<file path="config.mk">
export PLATFORM = ihp-sg13g2
export DESIGN_NAME = fetch_unit
export DESIGN_NICKNAME = d
export VERILOG_FILES = /design/src/rtl/fetch_unit_pkg.sv /design/src/rtl/fetch_unit_queue.sv /design/src/rtl/fetch_unit.sv
export SDC_FILE = /design/constraint.sdc
export NUM_CORES = 1
export LEC_CHECK = 0
export BUFFER_PORTS_ARGS = -buffer_cell sg13g2_buf_2
export CORE_ASPECT_RATIO = 0.5
export CORE_MARGIN = 20
export CORE_UTILIZATION = 50
export DETAILED_ROUTE_END_ITERATION = 6
export HOLD_SLACK_MARGIN = 0.02
export PLACE_DENSITY = 0.8
export SYNTH_ARGS = -nofsm -noshare
export SYNTH_HDL_FRONTEND = slang
export SYNTH_SLANG_ARGS = --single-unit
</file>
<file path="constraint.sdc">
create_clock -name clk -period 2.1 [get_ports clk]
set_input_delay 0.42 -clock clk [delete_from_list [all_inputs] [get_ports clk]]
set_output_delay 0.42 -clock clk [all_outputs]
set_load 0.05 [all_outputs]
</file>
<file path="src/rtl/fetch_unit_pkg.sv">
// Shared widths, PC step, FSM encoding and queue entry layout for the fetch unit.
package fetch_unit_pkg;

  localparam int ADDR_LEN = 32;
  localparam int DATA_LEN = 32;
  localparam logic [ADDR_LEN-1:0] PC_STEP = 32'd4;

  typedef enum logic {
    FETCH = 1'b0,
    FLUSH = 1'b1
  } fetch_state_e;

  typedef struct packed {
    logic [ADDR_LEN-1:0] pc;
    logic [DATA_LEN-1:0] inst;
  } fetch_entry_t;

  function automatic logic [ADDR_LEN-1:0] word_align(input logic [ADDR_LEN-1:0] a);
    return {a[ADDR_LEN-1:2], 2'b00};
  endfunction

endpackage

</file>
<file path="src/rtl/fetch_unit_queue.sv">
// Synchronous FIFO of fetched {pc, inst} entries; output comes straight from storage
// flops so a push is never visible before the following cycle.
module fetch_queue #(
  parameter  int DEPTH = 4,
  parameter  int WIDTH = 64,
  localparam int PTR_W = $clog2(DEPTH),
  localparam int CNT_W = PTR_W + 1
) (
  input  logic             clk,
  input  logic             rst,
  input  logic             flush,
  input  logic             push,
  input  logic [WIDTH-1:0] wdata,
  input  logic             pop,
  output logic             valid,
  output logic [WIDTH-1:0] rdata,
  output logic [CNT_W-1:0] count
);

  logic [DEPTH-1:0][WIDTH-1:0] mem_q, mem_d;
  logic [PTR_W-1:0]            wr_ptr_q, wr_ptr_d;
  logic [PTR_W-1:0]            rd_ptr_q, rd_ptr_d;
  logic [CNT_W-1:0]            count_q, count_d;
  logic                        do_push, do_pop;

  always_comb begin
    do_pop   = pop && (count_q != '0);
    // A full queue still accepts a push when the head leaves in the same cycle.
    do_push  = push && ((count_q != CNT_W'(DEPTH)) || do_pop);
    mem_d    = mem_q;
    wr_ptr_d = wr_ptr_q;
    rd_ptr_d = rd_ptr_q;
    count_d  = count_q;
    if (flush) begin
      wr_ptr_d = '0;
      rd_ptr_d = '0;
      count_d  = '0;
    end else begin
      if (do_push) begin
        mem_d[wr_ptr_q] = wdata;
        wr_ptr_d        = wr_ptr_q + PTR_W'(1);
      end
      if (do_pop) rd_ptr_d = rd_ptr_q + PTR_W'(1);
      count_d = count_q + CNT_W'(do_push) - CNT_W'(do_pop);
    end
  end

  always_ff @(posedge clk or negedge rst) begin
    if (!rst) begin
      mem_q    <= '0;
      wr_ptr_q <= '0;
      rd_ptr_q <= '0;
      count_q  <= '0;
    end else begin
      mem_q    <= mem_d;
      wr_ptr_q <= wr_ptr_d;
      rd_ptr_q <= rd_ptr_d;
      count_q  <= count_d;
    end
  end

  assign valid = (count_q != '0);
  assign rdata = mem_q[rd_ptr_q];
  assign count = count_q;

endmodule

</file>
<file path="src/rtl/fetch_unit.sv">
// Instruction fetch front end: credit-limited sequential fetch into a small queue,
// with redirect flushing and dropping of responses still in flight.
module fetch_unit
  import fetch_unit_pkg::*;
#(
  parameter int                  QUEUE_DEPTH = 4,
  parameter logic [ADDR_LEN-1:0] RESET_PC    = 32'h0000_0000
) (
  input  logic                clk,
  input  logic                rst,
  input  logic                redirect,
  input  logic [ADDR_LEN-1:0] redirect_pc,
  output logic                imem_req,
  output logic [ADDR_LEN-1:0] imem_addr,
  input  logic                imem_gnt,
  input  logic                imem_rvalid,
  input  logic [DATA_LEN-1:0] imem_rdata,
  output logic                out_valid,
  output logic [ADDR_LEN-1:0] out_pc,
  output logic [DATA_LEN-1:0] out_inst,
  input  logic                out_ready
);

  localparam int CNT_W   = $clog2(QUEUE_DEPTH) + 1;
  localparam int ENTRY_W = $bits(fetch_entry_t);

  fetch_state_e        state_q, state_d;
  logic [ADDR_LEN-1:0] fetch_pc_q, fetch_pc_d;
  logic [ADDR_LEN-1:0] resp_pc_q, resp_pc_d;
  logic [CNT_W-1:0]    outstanding_q, outstanding_d;
  logic [CNT_W-1:0]    drop_cnt_q, drop_cnt_d;
  logic                req_en_q;

  logic [CNT_W-1:0]    q_count;
  logic [CNT_W:0]      inflight;
  logic                credit_ok, grant, push, pop;
  fetch_entry_t        push_entry, head_entry;
  logic [ENTRY_W-1:0]  q_rdata;

  // Credit counts queued plus in-flight words; a same-cycle pop frees nothing yet.
  always_comb begin
    inflight  = {1'b0, q_count} + {1'b0, outstanding_q};
    credit_ok = inflight < (CNT_W + 1)'(QUEUE_DEPTH);
    imem_req  = req_en_q && (state_q == FETCH) && !redirect && credit_ok;
    grant     = imem_req && imem_gnt;
    push      = (state_q == FETCH) && !redirect && imem_rvalid;
    pop       = out_valid && out_ready && !redirect;
    push_entry.pc   = resp_pc_q;
    push_entry.inst = imem_rdata;
  end

  always_comb begin
    state_d       = state_q;
    fetch_pc_d    = fetch_pc_q;
    resp_pc_d     = resp_pc_q;
    drop_cnt_d    = drop_cnt_q;
    outstanding_d = outstanding_q + CNT_W'(grant) - CNT_W'(imem_rvalid);
    if (redirect) begin
      fetch_pc_d = word_align(redirect_pc);
      resp_pc_d  = word_align(redirect_pc);
      // In FLUSH every in-flight word is already being dropped, so keep counting them.
      drop_cnt_d = (state_q == FETCH) ? outstanding_q - CNT_W'(imem_rvalid)
                                      : drop_cnt_q - CNT_W'(imem_rvalid);
      state_d    = (drop_cnt_d != '0) ? FLUSH : FETCH;
    end else if (state_q == FETCH) begin
      if (grant) fetch_pc_d = fetch_pc_q + PC_STEP;
      if (push)  resp_pc_d  = resp_pc_q + PC_STEP;
    end else begin
      drop_cnt_d = drop_cnt_q - CNT_W'(imem_rvalid);
      if (drop_cnt_d == '0) state_d = FETCH;
    end
  end

  always_ff @(posedge clk or negedge rst) begin
    if (!rst) begin
      state_q       <= FETCH;
      fetch_pc_q    <= RESET_PC;
      resp_pc_q     <= RESET_PC;
      outstanding_q <= '0;
      drop_cnt_q    <= '0;
      req_en_q      <= 1'b0;
    end else begin
      state_q       <= state_d;
      fetch_pc_q    <= fetch_pc_d;
      resp_pc_q     <= resp_pc_d;
      outstanding_q <= outstanding_d;
      drop_cnt_q    <= drop_cnt_d;
      req_en_q      <= 1'b1;
    end
  end

  fetch_queue #(
    .DEPTH (QUEUE_DEPTH),
    .WIDTH (ENTRY_W)
  ) u_queue (
    .clk   (clk),
    .rst   (rst),
    .flush (redirect),
    .push  (push),
    .wdata (push_entry),
    .pop   (pop),
    .valid (out_valid),
    .rdata (q_rdata),
    .count (q_count)
  );

  assign head_entry = q_rdata;
  assign out_pc     = head_entry.pc;
  assign out_inst   = head_entry.inst;
  assign imem_addr  = fetch_pc_q;

  a_no_orphan_rvalid: assert property (@(posedge clk) disable iff (!rst)
    imem_rvalid |-> (outstanding_q != '0));

  a_outstanding_bound: assert property (@(posedge clk) disable iff (!rst)
    outstanding_q <= CNT_W'(QUEUE_DEPTH));

endmodule

</file>
==> metrics.md, run 1 <==
| Metric | Value |
|---|---|
| Status | `completed` |
| Clk sink count | `323` |
| Initial DRC count | `640` |
| Grt Metal4 use | `0.201%` |
| CP startpoint | `u_queue.rd_ptr_q[0]` |
| RSZ-0062 raised after global routing | `no` |
| Compound-Gate Fraction of Synth Area | `2.94%` |
| Routed length per placed instance | `38.2 um` |
| Post-synthesis mux area share | `25.7%` |
| Overflow after GRT | `0` |
| Register area share after synthesis | `56.2%` |
| Max-fanout violation count | `0` |
| Initial antenna violation count | `0` |
| Critical Path Sink Type | `output port` |
| CP max stage cell | `dfrbpq_1` |
| Slowest stage delay, CP | `0.36 ns` |
| DIE AREA | `78100 sq um` |
| Fillcell total | `2521` |
| Layout overhead on the synthesized area | `15.1%` |
| Pre-antenna DRT Iters | `5` |
| Vias per Instance | `7.23` |
| Global Route Metal3 Usage | `12.3%` |
| Hold Vio Cnt, Final | `0` |
| Root Driver | `buf_16` |
| Tap Count | `0` |
| WHS | `0.311 ns` |
| Syn_area_per_cell | `24.5 sq um` |
| Clock Skew | `0.00696 ns` |
| CP startpoint kind | `flop` |
| Area occupied by multi-input gates | `10900 sq um` |
| # setup viols final | `0` |
| CP Data Arrival Time | `1.50 ns` |
| Height of the die | `208 um` |
| Post-Syn Area | `28200 sq um` |
| Clock latency on the worst-skew pair | `0.27 ns` |
| #FFs+latches synth | `323` |
| Post-synthesis cell type count | `39` |
| Fmax | `521 MHz` |
| TritonCTS buffer count | `50` |
| Leakage | `1650 nW` |
| Synthesized instance count | `1149` |
| Slew margin rel. | `84.2%` |
| Worst reg2reg path depth | `7` |
| Power per cell area | `641 nW/um^2` |
| Setup TNS Final | `0 ns` |
| Htree depth | `3` |
| Largest net degree at the start of global routing | `9` |
| Simple-Gate Fraction of Synth Area | `7.60%` |
| Gr usage total | `8.90%` |
| PortBufs | `161` |
| Slew at the pin closest to its max-slew limit | `0.397 ns` |
| Max FO, Critical Path | `7` |
| Post-CTS Setup Bufs | `0` |
| CTS Buffer Depth | `3` |
| Peak supply drop | `7.65 mV` |
| Initial Utilization | `51.7%` |
| Hold_sp | `redirect` |
| Crit Path Class | `flop to output port` |
| Maxcap violations | `0` |
| Worst path cell trace | `buf_8 > buf_8 > buf_2 > mux4_1 > buf_2` |
| Main combinational cell family by area after synthesis | `multiplexers` |
| Site Rows | `43` |
| Worst Path Required | `1.68 ns` |
| I/O pin count | `168` |
| Max Slew Vio Count | `0` |
| CTS resizes | `0` |
| Clk slew on worst S/H paths | `0.02 ns` |
| XOR/XNOR Fraction of Synth Area | `2.37%` |
| Leading cell type in the layout, fill and taps excluded | `dfrbpq_1` |
| Metal2 Usage GRT | `24.6%` |
| Layout cell share with drive strength beyond 1 | `19.1%` |
| Yosys warnings | `1` |
| GR peak layer | `Metal2` |
| Antenna cells | `0` |
| TritonCTS clock tree | `done` |
| Hold Path Sink | `u_queue.count[1]` |
| Most frequent cells in the layout | `dfrbpq_1, mux2_1, buf_2` |
| Tmin final | `1.92 ns` |
| DR DRC count | `0` |
| Antenna Violating Nets Remaining | `0` |
| Vias in the first global route | `10.9k` |
| Buf+Inv Stages, Crit Path | `4` |
| Hold_buf cts | `0` |
| Reg2reg setup slack | `0.35 ns` |
| Core area | `54500 sq um` |
| Min-Delay Path Depth | `2` |
| Total Routed Length | `54300 um` |
| Post-DP HPWL | `40800 um` |
| Worst hold path type | `input port to flop` |
| Main synth FF type | `dfrbpq_1` |
| Vias after detailed routing | `10.3k` |
| First-pass GRT wire length | `82900 um` |
| Origin of the critical flop-to-flop path | `state_q` |
| NumNets Final | `1484` |
| Die X | `376 um` |
| Final GP Congestion | `0.487` |
| R2r endpoint | `u_queue.mem_q[183]` |
| Seq. cell area | `15800 sq um` |
| Crit-path leading delay family | `buffers and inverters` |
| Final period util | `91.5%` |
-- sequential cells by signal, summed over array words and instances (netlist names) --
register and cells:
req_en_q 1, u_queue.rd_ptr_q 2, resp_pc_q 30, state_q 1
imem_addr 30, drop_cnt_q 3, outstanding_q 3, u_queue.wr_ptr_q 2
u_queue.mem_q 248, u_queue.count 3
-- cell families after synthesis --
family,after synthesis
AOI/OAI and AO/OA,82
muxes,331
buffers and inverters,142
other,2
xor gates and xnor gates,46
and+or+nand+nor,223
DFF,323
-- area by class of cell --
cell class	count	share of cell area, %
Clock buffer	58	8.12
Inverter	24	0.403
Multi-Input combinational cell	682	33.6
Sequential cell	323	48.8
Tie cell	5	0.112
Timing Repair Buffer	328	8.98
-- how the worst max path moves through the flow --
stage                          to  slack (ns)  depth (start not counted)
2_1_floorplan        out_inst[10]        0.51                          3
3_3_place_gp   u_queue.mem_q[149]        0.09                          8
5_1_grt                out_pc[10]        0.11                          5
6_report               out_pc[10]        0.18                          5
3_5_place_dp   u_queue.mem_q[149]        0.04                          8
4_1_cts                out_pc[10]        0.15                          5
-- metal layers --
metal	vias up	routed length, um
Metal5	-	0
Metal3	242	20700
Metal2	4988	32200
Metal1	5035	-
Metal4	0	1420
-- where the power goes --
group | internal [mW] | switching (mW)
clock network | 4.01 | 1.87
registers | 10.2 | 0.618
logic | 1.82 | 2.24
total | 16.0 | 4.73
-- Yosys cell counts (all sizes together), types with 11 or more instances --
library cell / instances / area share [%]
a21oi: 17 / 0.59
a22oi: 11 / 0.42
buf: 118 / 4.7
dfrbpq: 323 / 56
inv: 24 / 0.46
mux2: 269 / 17
mux4: 62 / 8.4
nand2: 48 / 1.3
nand2b: 11 / 0.37
nand3: 33 / 1.1
nand4: 26 / 1.0
nor2: 22 / 0.62
nor3: 22 / 0.73
nor4: 22 / 0.89
o21ai: 42 / 1.4
xnor2: 28 / 1.4
xor2: 18 / 0.93
-- metrics by stage --
step           power [mW]  setup WS (ns)  instance area [sq um]  cells  util, %
2_1_floorplan        13.7          0.507                  28200   1152        -
3_3_place_gp         14.8         0.0924                  29800   1362     54.7
3_5_place_dp         14.9         0.0394                  29800   1362     54.7
4_1_cts              20.9          0.154                  32400   1420     59.5
5_1_grt              21.4          0.107                  32400   1420     59.5
6_report             20.8          0.179                  32400   1420     59.5
No activity file was read; power rests on OpenSTA's default activity.
==> inputs of run 2 (changes only) <==
--- a/config.mk
+++ b/config.mk
@@ -6,7 +6,7 @@
 export NUM_CORES = 1
 export LEC_CHECK = 0
 export BUFFER_PORTS_ARGS = -buffer_cell sg13g2_buf_2
-export CORE_ASPECT_RATIO = 0.5
+export CORE_ASPECT_RATIO = 1.5
 export CORE_MARGIN = 20
 export CORE_UTILIZATION = 50
 export DETAILED_ROUTE_END_ITERATION = 6
==> constraint.sdc (replaced) <==
create_clock -name clk -period 2 [get_ports clk]
set_input_delay 0.4 -clock clk [delete_from_list [all_inputs] [get_ports clk]]
set_output_delay 0.4 -clock clk [all_outputs]
set_load 0.05 [all_outputs]
==> run 2 against run 1 <==
  * Sequential power rose by 6%
  * Cell area barely moved
  * Combinational power up 3%
  * Clock power up 5.3%
  * Global-route usage down 0.27 points
  * Critical path depth is 2 lower
  * Critical endpoint is now out_pc[3]
  * Highest routed layer unchanged
  * First-iteration DRC count is 22% lower
==> metrics.md, run 2 (synthesized netlist as in run 1, its figures left out) <==
| Metric | Value |
|---|---|
| Status | `completed (unchanged)` |
| Htree depth | `3 (unchanged)` |
| Slew margin rel. | `84.9% (was 84.2%)` |
| Pre-antenna DRT Iters | `5 (unchanged)` |
| # setup viols final | `0 (unchanged)` |
| TritonCTS buffer count | `50 (unchanged)` |
| Metal3 WL | `21600 um (was 20700 um)` |
| DR DRC count | `0 (unchanged)` |
| Wl on Metal2 | `28300 um (was 32200 um)` |
| Hold_buf cts | `0 (unchanged)` |
| Antenna cells | `0 (unchanged)` |
| Slowest stage delay, CP | `0.36 ns (about the same)` |
| Largest register FFs | `248 (unchanged)` |
| WL Metal4 | `1220 um (was 1420 um)` |
| CTS resizes | `0 (unchanged)` |
| Height of the die | `331 um (was 208 um)` |
| Critical Path Sink Type | `output port (unchanged)` |
| Maxcap violations | `0 (unchanged)` |
| Initial antenna violation count | `0 (unchanged)` |
| Slew at the pin closest to its max-slew limit | `0.378 ns (was 0.397 ns)` |
| Post-DP HPWL | `38600 um (was 40800 um)` |
| Power per cell area | `670 nW/um^2 (was 641 nW/um^2)` |
| Layout cell share with drive strength beyond 1 | `19.6% (was 19.1%)` |
| Tmin final | `1.88 ns` |
| Final Util | `58.4% (was 59.5%)` |
| Leakage | `1710 nW (was 1650 nW)` |
| Layout overhead on the synthesized area | `15.2% (was 15.1%)` |
| Max Slew Vio Count | `0 (unchanged)` |
| Fillcell total | `2597 (was 2521)` |
| Fmax | `533 MHz` |
| Antenna Violating Nets Remaining | `0 (unchanged)` |
| Root Driver | `buf_16 (unchanged)` |
| CTS Buffer Depth | `3 (unchanged)` |
| Vias in the first global route | `10.6k (was 10.9k)` |
| Worst hold path type | `flop to flop (was input port to flop)` |
| Worst reg2reg path depth | `5 (was 7)` |
| Clk sink count | `323 (unchanged)` |
| Placed Area | `29800 sq um (about the same)` |
| Setup TNS Final | `0 ns (unchanged)` |
| Initial Utilization | `50.7% (was 51.7%)` |
| Initial DRC count | `501 (was 640)` |
| Largest register by flop count | `u_queue.mem_q (unchanged)` |
| First-pass GRT wire length | `77900 um (was 82900 um)` |
| Overflow after GRT | `0 (unchanged)` |
| CP Data Arrival Time | `1.48 ns (was 1.50 ns)` |
| DP Cell Count | `1363 (was 1362)` |
| DP Worst Slack | `0.156 ns (was 0.0394 ns)` |
| Most frequent cells in the layout | `dfrbpq_1, mux2_1, buf_2 (unchanged)` |
| Hold Vio Cnt, Final | `0 (unchanged)` |
| Worst path cell trace | `buf_1 > mux4_1 > buf_2 (was buf_8 > buf_8 > buf_2 > mux4_1 > buf_2)` |
| Total power | `21.7 mW (was 20.8 mW)` |
| CP startpoint kind | `flop (unchanged)` |
| I/O pin count | `168 (unchanged)` |
| Crit Path Class | `flop to output port (unchanged)` |
| Non-filler cells, final | `1421 (was 1420)` |
| Clock Skew | `0.00855 ns (was 0.00696 ns)` |
| Min setup slack post-route | `0.124 ns (was 0.179 ns)` |
| Clock latency on the worst-skew pair | `0.27 ns (about the same)` |
| NumNets Final | `1485 (was 1484)` |
| Post-CTS Setup Bufs | `0 (unchanged)` |
| RSZ-0062 raised after global routing | `no (unchanged)` |
| Total Routed Length | `51100 um (was 54300 um)` |
| Reg2reg setup slack | `0.40 ns (was 0.35 ns)` |
| CP max stage cell | `mux4_1 (was dfrbpq_1)` |
| Site Rows | `76 (was 43)` |
| PortBufs | `161 (unchanged)` |
| Tap Count | `0 (unchanged)` |
| Largest net degree at the start of global routing | `9 (unchanged)` |
| Final period util | `93.8%` |
| Max-fanout violation count | `0 (unchanged)` |
| WHS | `0.313 ns (was 0.311 ns)` |
| Gr usage total | `8.63% (was 8.90%)` |
| Final GP Congestion | `0.553 (was 0.487)` |
| Min-Delay Path Depth | `1 (was 2)` |
| Vias after detailed routing | `9986 (was 10.3k)` |
| Clk slew on worst S/H paths | `0.03 ns (was 0.02 ns)` |
| Vias per Instance | `7.03 (was 7.23)` |
| Die X | `234 um (was 376 um)` |
| Routed length per placed instance | `36.0 um (was 38.2 um)` |
| Final design instance area without fill | `32400 sq um (about the same)` |
| Core area | `55600 sq um (was 54500 sq um)` |
| TritonCTS clock tree | `done (unchanged)` |
| Worst Path Required | `1.60 ns (was 1.68 ns)` |
| Max FO, Critical Path | `7 (unchanged)` |
| DIE AREA | `77300 sq um (was 78100 sq um)` |
| Peak supply drop | `8.22 mV (was 7.65 mV)` |
| Leading cell type in the layout, fill and taps excluded | `dfrbpq_1 (unchanged)` |
[run 2: cell types whose count changed in the layout (fill, tap and decap cells not counted)]
cell / change
buf_1: -7
buf_4: -3
buf_8: +1
buf_2: +10
[run 2: worst max-delay path, delay by kind of cell (launching register included)]
kind | cells | cell delay, ns
multiplexers | 1 | 0.36
flip-flops | 1 | 0.33
buffers and inverters | 2 | 0.51
[run 2: worst paths after layout]
| path | from | end |
|---|---|---|
| worst max-delay path | u_queue.rd_ptr_q[0] | out_pc[3] |
| worst max register to register | imem_addr[10] | imem_addr[21] |
| worst min-delay path | u_queue.mem_q[177] | u_queue.mem_q[177] |
| max in group asynchronous | rst | u_queue.mem_q[226] |
| min in group asynchronous | rst | u_queue.mem_q[200] |
| worst min register to register | u_queue.mem_q[177] | u_queue.mem_q[177] |
[run 2: power breakdown]
part           internal [mW]  total [mW]  switching, mW
clock                   4.21        6.19           1.97
sequential              10.7        11.4          0.621
combinational           1.90        4.18           2.28
[run 2: final cells by class]
cell class	instances	area [sq um]	area share, %
clock buffers	58	2630	8.11
inverters	24	131	0.403
multi-input cells	682	10900	33.5
flip-flops and latches	323	15800	48.8
tie cells	5	36.3	0.112
repair buffers	329	2930	9.04
[run 2: per-layer routing]
metal	track usage, %	share of wire (%)
Metal5	0	0
Metal2	23.0	55
Metal4	0.0967	2.4
Metal3	12.7	42
